===== src/rtl/fifo_pixel_reader_pkg.sv =====
// Shared types and helpers for the pixel FIFO read-side master.
package fifo_pixel_reader_pkg;

  typedef enum logic [1:0] {
    ST_IDLE   = 2'd0,
    ST_STREAM = 2'd1,
    ST_DRAIN  = 2'd2
  } rd_state_t;

  // Reads in flight plus pixels parked in the output buffer may never exceed this.
  localparam int CREDITS = 2;

  function automatic int cnt_w(input int n);
    return (n > 1) ? $clog2(n) : 1;
  endfunction

endpackage


===== src/rtl/fifo_pixel_reader_skid_buf2.sv =====
// Two-entry registered FIFO; push lands one cycle later, pop is combinational from the head.
// A push into a full buffer is accepted only when a pop frees the head in the same cycle.
module fifo_pixel_reader_skid_buf2 #(
  parameter int DATA_W = 8
) (
  input  logic              clk,
  input  logic              aresetn,
  input  logic              push,
  input  logic [DATA_W-1:0] push_data,
  input  logic              pop,
  output logic [DATA_W-1:0] pop_data,
  output logic [1:0]        count,
  output logic              full,
  output logic              empty
);

  logic [DATA_W-1:0] mem [2];
  logic              wr_ptr;
  logic              rd_ptr;
  logic              do_push;
  logic              do_pop;

  assign full     = (count == 2'd2);
  assign empty    = (count == 2'd0);
  assign do_pop   = pop && !empty;
  assign do_push  = push && (!full || do_pop);
  assign pop_data = mem[rd_ptr];

  always_ff @(posedge clk or negedge aresetn) begin
    if (!aresetn) begin
      mem[0] <= '0;
      mem[1] <= '0;
      wr_ptr <= 1'b0;
      rd_ptr <= 1'b0;
      count  <= 2'd0;
    end else begin
      if (do_push) begin
        mem[wr_ptr] <= push_data;
        wr_ptr      <= ~wr_ptr;
      end
      if (do_pop) begin
        rd_ptr <= ~rd_ptr;
      end
      case ({do_push, do_pop})
        2'b10:   count <= count + 2'd1;
        2'b01:   count <= count - 2'd1;
        default: count <= count;
      endcase
    end
  end

endmodule


===== src/rtl/fifo_pixel_reader.sv =====
// Drains one IMG_W x IMG_H frame from the pixel FIFO into a valid/ready stream with sof/eol/eof.
// Reads are issued only while reads in flight plus buffered pixels stay below two, so m_ready stalls never drop data.
module fifo_pixel_reader
  import fifo_pixel_reader_pkg::*;
#(
  parameter int DATA_W = 8,
  parameter int IMG_W  = 640,
  parameter int IMG_H  = 480
) (
  input  logic              clk,
  input  logic              aresetn,
  input  logic              start,
  output logic              busy,
  output logic              done,
  output logic              err,
  input  logic [DATA_W-1:0] fifo_rd_data,
  output logic              fifo_rd_en,
  input  logic              fifo_rd_ack,
  input  logic              fifo_empty,
  output logic [DATA_W-1:0] m_data,
  output logic              m_valid,
  input  logic              m_ready,
  output logic              m_sof,
  output logic              m_eol,
  output logic              m_eof
);

  localparam int FRAME_PIX = IMG_W * IMG_H;
  localparam int REQ_W     = $clog2(FRAME_PIX + 1);
  localparam int COL_W     = cnt_w(IMG_W);
  localparam int ROW_W     = cnt_w(IMG_H);

  localparam logic [REQ_W-1:0] REQ_FULL = REQ_W'(FRAME_PIX);
  localparam logic [REQ_W-1:0] REQ_LAST = REQ_W'(FRAME_PIX - 1);
  localparam logic [COL_W-1:0] COL_LAST = COL_W'(IMG_W - 1);
  localparam logic [ROW_W-1:0] ROW_LAST = ROW_W'(IMG_H - 1);
  localparam logic [2:0]       CRED_MAX = 3'(CREDITS);

  rd_state_t         state;
  logic [REQ_W-1:0]  req_cnt;
  logic [1:0]        outs;
  logic [COL_W-1:0]  col;
  logic [ROW_W-1:0]  row;

  logic [1:0]        buf_count;
  logic              buf_full;
  logic              buf_empty;
  logic [DATA_W-1:0] buf_data;
  logic [2:0]        credit_used;
  logic              ack_ok;
  logic              accept;

  assign credit_used = {1'b0, outs} + {1'b0, buf_count};
  // fifo_empty is looked at in the issue cycle itself, so a read never goes out against an empty FIFO.
  assign fifo_rd_en  = (state == ST_STREAM) && !fifo_empty && (req_cnt < REQ_FULL)
                       && !buf_full && (credit_used < CRED_MAX);

  // An ack with nothing in flight carries no pixel of ours; it is dropped and flagged.
  assign ack_ok  = fifo_rd_ack && (outs != 2'd0);

  assign m_valid = !buf_empty;
  assign m_data  = buf_data;
  assign accept  = m_valid && m_ready;
  assign m_sof   = m_valid && (col == '0) && (row == '0);
  assign m_eol   = m_valid && (col == COL_LAST);
  assign m_eof   = m_eol && (row == ROW_LAST);
  assign busy    = (state != ST_IDLE);

  fifo_pixel_reader_skid_buf2 #(
    .DATA_W (DATA_W)
  ) u_buf (
    .clk       (clk),
    .aresetn   (aresetn),
    .push      (ack_ok),
    .push_data (fifo_rd_data),
    .pop       (accept),
    .pop_data  (buf_data),
    .count     (buf_count),
    .full      (buf_full),
    .empty     (buf_empty)
  );

  always_ff @(posedge clk or negedge aresetn) begin
    if (!aresetn) begin
      state   <= ST_IDLE;
      req_cnt <= '0;
      outs    <= 2'd0;
      col     <= '0;
      row     <= '0;
      done    <= 1'b0;
      err     <= 1'b0;
    end else begin
      done <= 1'b0;

      if (fifo_rd_ack && (outs == 2'd0)) begin
        err <= 1'b1;
      end

      case ({fifo_rd_en, ack_ok})
        2'b10:   outs <= outs + 2'd1;
        2'b01:   outs <= outs - 2'd1;
        default: outs <= outs;
      endcase

      if (fifo_rd_en) begin
        req_cnt <= req_cnt + 1'b1;
      end

      if (accept) begin
        if (m_eol) begin
          col <= '0;
          row <= m_eof ? '0 : row + 1'b1;
        end else begin
          col <= col + 1'b1;
        end
      end

      case (state)
        ST_IDLE: begin
          if (start) begin
            state   <= ST_STREAM;
            req_cnt <= '0;
            col     <= '0;
            row     <= '0;
          end
        end
        ST_STREAM: begin
          if (fifo_rd_en && (req_cnt == REQ_LAST)) begin
            state <= ST_DRAIN;
          end
        end
        ST_DRAIN: begin
          // The eof beat leaving an otherwise empty pipe closes the frame.
          if (accept && m_eof && (outs == 2'd0) && (buf_count == 2'd1)) begin
            state <= ST_IDLE;
            done  <= 1'b1;
          end
        end
        default: state <= ST_IDLE;
      endcase
    end
  end

endmodule


===== config.mk =====
export PLATFORM = ihp-sg13g2
export DESIGN_NAME = fifo_pixel_reader
export DESIGN_NICKNAME = d
export VERILOG_FILES = /design/src/rtl/fifo_pixel_reader_pkg.sv /design/src/rtl/fifo_pixel_reader_skid_buf2.sv /design/src/rtl/fifo_pixel_reader.sv
export SDC_FILE = /design/constraint.sdc
export NUM_CORES = 1
export LEC_CHECK = 0
export BUFFER_PORTS_ARGS = -buffer_cell sg13g2_buf_2
export CAP_MARGIN = 25
export CORE_MARGIN = 25
export CORE_UTILIZATION = 55
export DETAILED_ROUTE_END_ITERATION = 8
export PLACE_DENSITY_LB_ADDON = 0.12
export RECOVER_POWER = 50
export SYNTH_ARGS = -nofsm -noshare
export SYNTH_HDL_FRONTEND = slang
export SYNTH_SLANG_ARGS = --single-unit

===== constraint.sdc =====
create_clock -name clk -period 1.9 [get_ports clk]
set_input_delay 0.19 -clock clk [delete_from_list [all_inputs] [get_ports clk]]
set_output_delay 0.19 -clock clk [all_outputs]
set_load 0.01 [all_outputs]

===== ihp-sg13g2_excerpts/config.mk =====
# Excerpt of ihp-sg13g2/config.mk
# The design's config.mk overrides what is set with ?=.
export DONT_USE_CELLS += \
sg13g2_lgcp_1 \
sg13g2_sighold \
sg13g2_slgcp_1 \
sg13g2_dfrbp_2
export MIN_ROUTING_LAYER    ?= Metal2
export MAX_ROUTING_LAYER    ?= Metal5

===== ihp-sg13g2_excerpts/tech.lef =====
# Excerpt of ihp-sg13g2/lef/sg13g2_tech.lef
LAYER Metal2
  TYPE ROUTING ;
  DIRECTION VERTICAL ;
  PITCH 0.48 ;
  WIDTH 0.20 ;
END Metal2
LAYER Metal3
  TYPE ROUTING ;
  DIRECTION HORIZONTAL ;
  PITCH 0.42 ;
  WIDTH 0.20 ;
END Metal3
LAYER Metal4
  TYPE ROUTING ;
  DIRECTION VERTICAL ;
  PITCH 0.48 ;
  WIDTH 0.20 ;
END Metal4
LAYER Metal5
  TYPE ROUTING ;
  DIRECTION HORIZONTAL ;
  PITCH 0.42 ;
  WIDTH 0.20 ;
END Metal5
# Excerpt of ihp-sg13g2/lef/sg13g2_stdcell.lef
SITE CoreSite
  CLASS CORE ;
  SIZE 0.48 BY 3.78 ;
END CoreSite

===== ihp-sg13g2_excerpts/setRC.tcl =====
# Excerpt of ihp-sg13g2/setRC.tcl
# kohm/um and pF/um, for estimates until the routed wires are extracted.
set_layer_rc -layer Metal2 -resistance 2.53519E-03 -capacitance 1.69121E-04
set_layer_rc -layer Metal3 -resistance 1.54329E-03 -capacitance 1.82832E-04
set_layer_rc -layer Metal4 -resistance 6.31424E-04 -capacitance 1.66454E-04
set_layer_rc -layer Metal5 -resistance 6.84051E-04 -capacitance 8.57431E-05
set_wire_rc -signal -resistance 2.07259E-03 -capacitance 1.73072E-04
set_wire_rc -clock -resistance 2.48603E-03 -capacitance 1.44812E-04

===== ihp-sg13g2_excerpts/cells.lib =====
/* Excerpt of the cell library that the flow read, with its values unchanged. Cells: for some kinds
   of gate, the type with the most total area after synthesis. It also covers part of the worst
   setup path after synthesis. Some of that path's arcs have their delay table, with only the index
   points near the path's slews and loads. Of an arc's conditions, only those that set its delay on
   the path are kept. Further tables are examples, with their first few index points only.
   Everything else is left out. */
/* ihp-sg13g2/lib/sg13g2_stdcell_typ_1p20V_25C.lib */
library (sg13g2_stdcell_typ_1p20V_25C) {
  delay_model : table_lookup;
  capacitive_load_unit (1,pf);
  leakage_power_unit : "1pW";
  time_unit : "1ns";
  voltage_unit : "1V";
  input_threshold_pct_fall : 50;
  input_threshold_pct_rise : 50;
  nom_temperature : 25;
  nom_voltage : 1.2;
  output_threshold_pct_fall : 50;
  output_threshold_pct_rise : 50;
  slew_lower_threshold_pct_fall : 20;
  slew_lower_threshold_pct_rise : 20;
  slew_upper_threshold_pct_fall : 80;
  slew_upper_threshold_pct_rise : 80;
  operating_conditions (sg13g2_stdcell_typ_1p20V_25C) {
    process : 1;
    temperature : 25;
    voltage : 1.2;
  }
  power_lut_template (POWER_7x7ds1) {
    variable_1 : input_transition_time;
    variable_2 : total_output_net_capacitance;
  }
  lu_table_template (TIMING_DELAY_7x7ds1) {
    variable_1 : input_net_transition;
    variable_2 : total_output_net_capacitance;
  }
  power_lut_template (passive_POWER_7x1ds1) {
    variable_1 : input_transition_time;
  }
  cell (sg13g2_dfrbpq_1) {
    area : 48.9888;
    cell_leakage_power : 510.516;
    pin (Q) {
      direction : "output";
      function : "IQ";
      max_capacitance : 0.3;
      timing () {
        related_pin : "CLK";
        timing_sense : non_unate;
        timing_type : rising_edge;
        cell_fall (TIMING_DELAY_7x7ds1) {
          index_1 ("0.0186, 0.0966");
          index_2 ("0.001, 0.0234");
          values ( \
            "0.154285, 0.209118", \
            "0.191894, 0.246853" \
          );
        }
      }
    }
    pin (CLK) {
      direction : "input";
      capacitance : 0.00276968;
      internal_power () {
        rise_power (passive_POWER_7x1ds1) {
          index_1 ("0.0186, 0.0966");
          values ( \
            "0.0110468, 0.0106605" \
          );
        }
      }
    }
    pin (D) {
      direction : "input";
      capacitance : 0.00141962;
    }
    pin (RESET_B) {
      direction : "input";
      capacitance : 0.00508666;
    }
    ff (IQ,IQN) {
      clear : "RESET_B'";
      clocked_on : "CLK";
      next_state : "D";
    }
  }
  cell (sg13g2_mux2_1) {
    area : 18.144;
    cell_leakage_power : 246.339;
    pin (X) {
      direction : "output";
      function : "(!S*A0)+(S*A1)";
      max_capacitance : 0.3;
      timing () {
        related_pin : "S";
        timing_sense : negative_unate;
        timing_type : combinational;
        when : "(A0 * !A1)";
        cell_rise (TIMING_DELAY_7x7ds1) {
          index_1 ("0.0966, 0.174");
          index_2 ("0.001, 0.0234, 0.039");
          values ( \
            "0.148863, 0.218209, 0.261906", \
            "0.169573, 0.238893, 0.282511" \
          );
        }
      }
      internal_power () {
        related_pin : "S";
        rise_power (POWER_7x7ds1) {
          index_1 ("0.0186, 0.0966");
          index_2 ("0.001, 0.0234");
          values ( \
            "0.00907677, 0.00945737", \
            "0.00898543, 0.00934673" \
          );
        }
      }
    }
    pin (A0) {
      direction : "input";
      capacitance : 0.00278055;
    }
    pin (A1) {
      direction : "input";
      capacitance : 0.00288461;
    }
    pin (S) {
      direction : "input";
      capacitance : 0.00505031;
    }
  }
  cell (sg13g2_nand4_1) {
    area : 10.8864;
    pin (Y) {
      direction : "output";
      function : "!(A*B*C*D)";
      max_capacitance : 0.3;
      timing () {
        related_pin : "B";
        timing_sense : negative_unate;
        timing_type : combinational;
        cell_fall (TIMING_DELAY_7x7ds1) {
          index_1 ("0.0186, 0.0966, 0.174");
          index_2 ("0.001, 0.0234, 0.039");
          values ( \
            "0.0712232, 0.249198, 0.371532", \
            "0.0971045, 0.281225, 0.404159", \
            "0.115536, 0.311595, 0.435433" \
          );
        }
      }
    }
    pin (A) {
      direction : "input";
      capacitance : 0.00287103;
    }
    pin (B) {
      direction : "input";
      capacitance : 0.00301034;
    }
    pin (C) {
      direction : "input";
      capacitance : 0.00302907;
    }
    pin (D) {
      direction : "input";
      capacitance : 0.00299934;
    }
  }
  cell (sg13g2_or4_1) {
    area : 14.5152;
    pin (X) {
      direction : "output";
      function : "(A+B+C+D)";
      max_capacitance : 0.3;
      timing () {
        related_pin : "D";
        timing_sense : positive_unate;
        timing_type : combinational;
        cell_fall (TIMING_DELAY_7x7ds1) {
          index_1 ("0.0186, 0.0966");
          index_2 ("0.001, 0.0234, 0.039");
          values ( \
            "0.140717, 0.227439, 0.269335", \
            "0.166576, 0.253652, 0.295168" \
          );
        }
      }
    }
    pin (A) {
      direction : "input";
      capacitance : 0.00258785;
    }
    pin (B) {
      direction : "input";
      capacitance : 0.00249715;
    }
    pin (C) {
      direction : "input";
      capacitance : 0.00246439;
    }
    pin (D) {
      direction : "input";
      capacitance : 0.00238229;
    }
  }
  cell (sg13g2_xnor2_1) {
    area : 14.5152;
    cell_leakage_power : 194.767;
    pin (Y) {
      direction : "output";
      function : "!(A^B)";
      max_capacitance : 0.3;
    }
    pin (A) {
      direction : "input";
      capacitance : 0.00562179;
    }
    pin (B) {
      direction : "input";
      capacitance : 0.00508831;
    }
  }
}

## Word level (Yosys, flattened, before mapping)

Cells that the tools add are included.

| operators by class | value |
|---|---|
| add/subtract/negate cells | 8 |
| $lt $le $gt $ge | 5 |
| eq/ne operators | 14 |
| muxes and demuxes | 26 |
| bitwise operators | 4 |
| reduce and logical (&&, ||, !) cells | 32 |

Operators with widths:

| cell | count |
|---|---|
| 19-bit 2-to-1 mux | 3 |
| 9-bit 2-to-1 mux | 5 |
| 10-bit 2-to-1 mux | 4 |
| 8-bit 2-to-1 mux | 4 |
| 19-bit by 1-bit adder with 19-bit output, second input constant | 1 |
| 19-bit equality test, second input constant | 1 |
| 19-bit < comparator, second input constant | 1 |
| 1-bit logical AND | 18 |
| 16-bit bitwise mux | 1 |
| 10-bit by 1-bit adder with 10-bit output, second input constant | 1 |
| 10-bit equality test, second input constant | 1 |
| 10-bit logical NOT | 1 |
| 9-bit by 1-bit adder with 9-bit output, second input constant | 1 |
| 9-bit equality test, second input constant | 1 |
| 9-bit logical NOT | 1 |
| 8-bit demux with 1-bit select | 1 |
| 2-bit by 1-bit equality test with 1-bit output, second input constant | 4 |
| 2-bit equality test, second input constant | 4 |
| 2-bit one-hot mux with 2 select lines | 2 |
| 2-bit nonzero test | 4 |
| 2-bit logical NOT | 3 |
| 2-bit 2-to-1 mux | 3 |
| 2-bit one-hot mux with 3 select lines | 1 |
| 2-bit by 1-bit adder with 2-bit output, second input constant | 2 |
| 13 further kinds | 21 |

| storage, ports and cells | value |
|---|---|
| bits in registers | 64 |
| bits of input ports | 14 |
| output and inout bits | 16 |
| logic and storage cells | 101 |

## Logic depth before layout (Yosys ltp)

| depth | value |
|---|---|
| depth after elaboration | 9 |
| gate-level depth with buffers | 7 |
| depth with buffers taken out | 6 |

## Modules after synthesis

From an unflattened synthesis, not the netlist that was laid out.

| unflattened totals | value |
|---|---|
| cell total of the unflattened synthesis | 319 |
| area total of the unflattened synthesis | 5867.7 um^2 |

By module, submodules not included:

| module | instances | cells each | area an instance (um^2) | seq. area each (um^2) |
|---|---|---|---|---|
| fifo_pixel_reader | 1 | 251 | 4214.9 | 2155.5 |
| fifo_pixel_reader_skid_buf2 | 1 | 68 | 1652.9 | 979.8 |

## Worst setup path after synthesis

No wires, ideal clock.

| timing | value |
|---|---|
| path type | reg-to-reg |
| start | reg u_buf.count[0] |
| end | reg req_cnt[16] |
| library setup time | 118 ps |
| arrival | 1057 ps |
| data required time | 1782 ps |
| setup slack | 725 ps |
| stages on the path, launching flop included | 8 |
| buffers on the path | 1 |
| clock period less this slack | 1175 ps |
| cell sequence | dfrbpq_1 a21o_1 or4_1 buf_4 or2_1 inv_4 nand4_1 mux2_1 |

| on the way | value |
|---|---|
| longest elaborated chain between the ends | 7 |
| elaborated cells on any way between the ends | 9 |
| classes of those cells | add/sub (1); order compare (1); eq/ne (1); mux (3); reduce/logical (3) |

RTL lines:

| what | RTL line | RTL |
|---|---|---|
| from (decl) | fifo_pixel_reader_skid_buf2.sv:12 | `output logic [1:0] count,` |
| from (signal assigned) | fifo_pixel_reader_skid_buf2.sv:45 | `2'b10: count <= count + 2'd1;` |
| from (signal assigned) | fifo_pixel_reader_skid_buf2.sv:46 | `2'b01: count <= count - 2'd1;` |
| from (signal assigned) | fifo_pixel_reader_skid_buf2.sv:47 | `default: count <= count;` |
| parallel branches: the longest is 3 deep, another holds 2-bit by 2-bit adder with 3-bit output | - |  |
| 1-bit logical AND (*) | fifo_pixel_reader.sv:56 | `&& !buf_full && (credit_used < CRED_MAX);` |
| via fifo_rd_en | fifo_pixel_reader.sv:17 | `output logic fifo_rd_en,` |
| 19-bit 2-to-1 mux (*) | fifo_pixel_reader.sv:105 | `if (fifo_rd_en) begin` |
| 19-bit 2-to-1 mux | fifo_pixel_reader.sv:120 | `if (start) begin` |
| 19-bit 2-to-1 mux (*) | fifo_pixel_reader.sv:118 | `case (state)` |
| to (signal assigned) | fifo_pixel_reader.sv:106 | `req_cnt <= req_cnt + 1'b1;` |
| to (decl) | fifo_pixel_reader.sv:40 | `logic [REQ_W-1:0] req_cnt;` |

Mark *: on every way through the listed nets, which the timed path passes.
A chain may end at the register's enable or synchronous reset.

## Final worst setup path

| timing | value |
|---|---|
| start | reg row[0] |
| end | out m_eof |

| on the way | value |
|---|---|
| longest elaborated chain between the ends | 2 |

RTL lines:

| what | RTL line | RTL |
|---|---|---|
| from (decl) | fifo_pixel_reader.sv:43 | `logic [ROW_W-1:0] row;` |
| from (signal assigned) | fifo_pixel_reader.sv:112 | `row <= m_eof ? '0 : row + 1'b1;` |
| 9-bit equality test | fifo_pixel_reader.sv:66 | `assign m_eof = m_eol && (row == ROW_LAST);` |
| 1-bit logical AND | fifo_pixel_reader.sv:66 |  |
| to (decl) | fifo_pixel_reader.sv:25 | `output logic m_eof` |

Every way passes these cells.

## Cells and area after synthesis, for the excerpt's cell types

Instances and area:

| cell | count | area (um^2) |
|---|---|---|
| dfrbpq_1 | 64 | 3135.3 |
| mux2_1 | 27 | 489.9 |
| xnor2_1 | 22 | 319.3 |
| nand4_1 | 12 | 130.6 |
| or4_1 | 3 | 43.5 |
| other types (27) | 202 | 1816.2 |
| all cells | 330 | 5934.9 |

## Slew, load and delay along the worst setup path after synthesis

No wires, ideal clock.

| start of the path | value |
|---|---|
| path type | reg-to-reg |
| launch clock arrival | 0.0000 ns |

Arcs:

| cell | arc | edges | slew at the input (ns) | fanout | load (pF) | cell delay (ns) |
|---|---|---|---|---|---|---|
| dfrbpq_1 | CLK->Q | rise->fall | 0.0000 | 7 | 0.0199 | 0.1915 |
| a21o_1 | A2->X | fall->fall | 0.0686 | 1 | 0.0023 | 0.1243 |
| or4_1 | D->X | fall->fall | 0.0259 | 1 | 0.0036 | 0.1530 |
| buf_4 | A->X | fall->fall | 0.0438 | 10 | 0.0290 | 0.0941 |
| or2_1 | B->X | fall->fall | 0.0375 | 3 | 0.0176 | 0.1419 |
| inv_4 | A->Y | fall->rise | 0.0702 | 7 | 0.0306 | 0.0538 |
| nand4_1 | B->Y | rise->fall | 0.0468 | 2 | 0.0083 | 0.1392 |
| mux2_1 | S->X | fall->rise | 0.1310 | 1 | 0.0014 | 0.1593 |

| end of the path | value |
|---|---|
| arrival | 1.0571 ns |
| data required time | 1.7823 ns |
| setup slack | 0.7252 ns |

==> out/qor.txt <==
Grt total ovfl: 0
# H-tree levels: 4
Commonest cells after routing, fill and taps aside: dfrbpq_1 (64), nor2_1 (37), mux2_1 (27), buf_2 (26), buf_1 (24)
Clk sinks: 64
DRC viols: 0
Antenna-violating nets left: 0
Minimum clock period: 1730 ps
Worst Tran Pin Value: 397 ps
Post-DP HPWL: 7.19 mm
Area occupied by multi-input gates: 2580 µm²
Outcome: complete, but fails checks
Startpoint types: register
CP arrival: 1540 ps
Clock skew: 6.49 ps
CP max-delay cell: nor2_1
DR pass1 iterations: 4
First-pass GRT wire length: 15.7 mm
Ranking of synthesized cells by area: dfrbpq_1 (53%), mux2_1 (8.3%), xnor2_1 (5.4%), nor2_1 (4.5%), nor3_1 (2.8%)
IO Count: 30
Longest Clk Path Bufs: 2
Hold Path End: u_buf.mem[14]
FF-to-FF Start: col[2]
Critical path peak fanout: 7
IO Port Bufs: 29
Total number of vias: 2438
Largest net degree at the start of global routing: 17
Unique masters post-synth: 32
Vias in the first global route: 2558
Skew-Pair Late Insertion Delay: 330 ps
Initial Util: 56.3%
PostCTS Resize Cnt: 0
Initial antenna violation count: 0
Kind of critical path: register to output port
# diodes: 0
Nets: 402
FF/Latch Area: 3140 µm²
Wire length per cell: 24.7 µm
Final Setup Violations: 0
Number of synthesized register bits: 64
Synth top area share: 52.8%
R2R setup slack: 460 ps
Gp weighted congestion: 0.489
DR iter-0 viols: 161
Die Area: 23700 µm²
Via/cell ratio: 6.32
Synth area leader: dfrbpq_1
Syn_nets: 344
Max Cap Viol: 0
Filler instances: 518
Mapped cell area: 5930 µm²
VDD IR-drop max: 4540 µV
Area Growth Syn to Fin: 11.8%
Cts bufs inserted: 17
Fmax: 578 MHz
Ordered cell list for the critical path: nand4_1 > nor2_1 > nand3_1 > nor3_1 > buf_2
Overall Power: 4.36 mW
Leak: 282 nW
TAP cells: 0
Setup crit end kind: output port
Worst hold path depth: 2
Slew headroom: 84.2%
Setup repair after global routing missed its margin: false
Commonest non-fill, non-tap cell in the layout: dfrbpq_1
Final period util: 91.0%
Die Height: 154 µm
Synth Area per Inst: 18.0 µm²
Crit Reg-Reg Endpoint: row[5]
Hold violation total from the final report: 0
TritonCTS clock tree: done
Setup TNS: 0 ps
CORE AREA: 10500 µm²
Worst setup path startpoint: row[0]
CP required: 1710 ps
Site Rows: 27
Max-fanout violation count: 1
Hold_buf cts: 0
CTS root buf: buf_4
Synth warnings: 1
Worst r2r path cells: 5
Post-CTS setup buffers: 0
Mapped Cells: 330
Routed WL: 9.52 mm
Final Slew Violations: 0
Sequential-to-total area share from yosys stat: 52.8%
Die W: 154 µm
Worst-path clk slew: 30 ps
Hold_sp: fifo_rd_data[6]
Share of cells above drive strength 1: 12.4%
Violated checks: fanout limit
PD cells: 657 nW/µm²
Critical Path Max Stage Delay: 290 ps
Worst hold path type: primary input to register
Gr usage total: 5.91%
## layer usage
metal | vias to the layer above | track usage (%) | routed length [µm]
Metal3 | 37 | 9.27 | 4130
Metal1 | 1313 | - | -
Metal4 | 0 | 0 | 141
Metal5 | - | 0 | 0
Metal2 | 1088 | 15.0 | 5250
## power by group
| part | total (mW) | switching, mW | internal (mW) |
|---|---|---|---|
| clock network | 0.990 | 0.357 | 0.633 |
| logic | 0.900 | 0.431 | 0.468 |
| registers | 2.47 | 0.172 | 2.30 |
| total | 4.36 | 0.961 | 3.40 |
## sequential cells by signal, summed over array words and instances, names as in the netlist
name	cells
col	10
row	9
req_cnt	19
u_buf.mem	16
u_buf.rd_ptr	1
outs	2
err	1
done	1
u_buf.wr_ptr	1
state	2
u_buf.count	2
## stage by stage
stage | cell area (µm²) | hold slack (ps) | worst slack [ps] | util, % | instances
after floorplan | 5930 | 260 | 725 | - | 330
after global placement | 6260 | 278 | 546 | 59.4 | 369
after global routing | 6630 | 21.8 | 43.4 | 63.0 | 386
after detailed placement | 6260 | 281 | 504 | 59.4 | 369
after CTS | 6650 | 46.0 | 183 | 63.1 | 386
final | 6630 | 55.9 | 171 | 63.0 | 386
## cell usage after synthesis, drive strengths merged
master  instances
nor2b           4
mux2           27
or3             3
and3            4
nand2b          2
nand3          13
and4            5
dfrbpq         64
xnor2          22
nor2           38
and2            6
a21oi          12
nor4           13
nand3b          4
or4             3
nor3           19
nand2          20
buf            11
a221oi          1
xor2            7
or2             2
inv            21
o21ai          15
a21o            2
nand4          12
## area by class of cell
type,count,area share [%]
inverter,21,1.81
multi-input combinational,234,38.8
sequential,64,47.3
clock buffer,17,5.91
timing repair buffer,50,6.18
## critical path, delay by kind of cell, from the launching register on
kind	cells	cell delay (ps)
buffers and inverters	1	120
DFF	1	250
and+or+nand+nor	4	850
## worst max-delay path by stage
stage | endpoint | slack, ps | cells past startpoint
after global routing | m_eof | 40 | 5
final | m_eof | 170 | 5
after detailed placement | row[5] | 500 | 5
after floorplan | req_cnt[16] | 730 | 7
after CTS | m_eof | 180 | 5
after global placement | m_eof | 550 | 5
## kinds of logic (layout without fill, tap and decap cells)
| family | count (synthesis) | after routing | synth area share (%) |
|---|---|---|---|
| multiplexers | 27 | 27 | 8.25 |
| AO/OA/AOI/OAI | 30 | 30 | 4.80 |
| XOR/XNOR | 29 | 29 | 7.09 |
| AND/OR/NAND/NOR | 148 | 148 | 23.3 |
| flip-flops | 64 | 64 | 52.8 |
| buffers and inverters | 32 | 88 | 3.76 |
No activity file was read; power rests on OpenSTA's default activity.
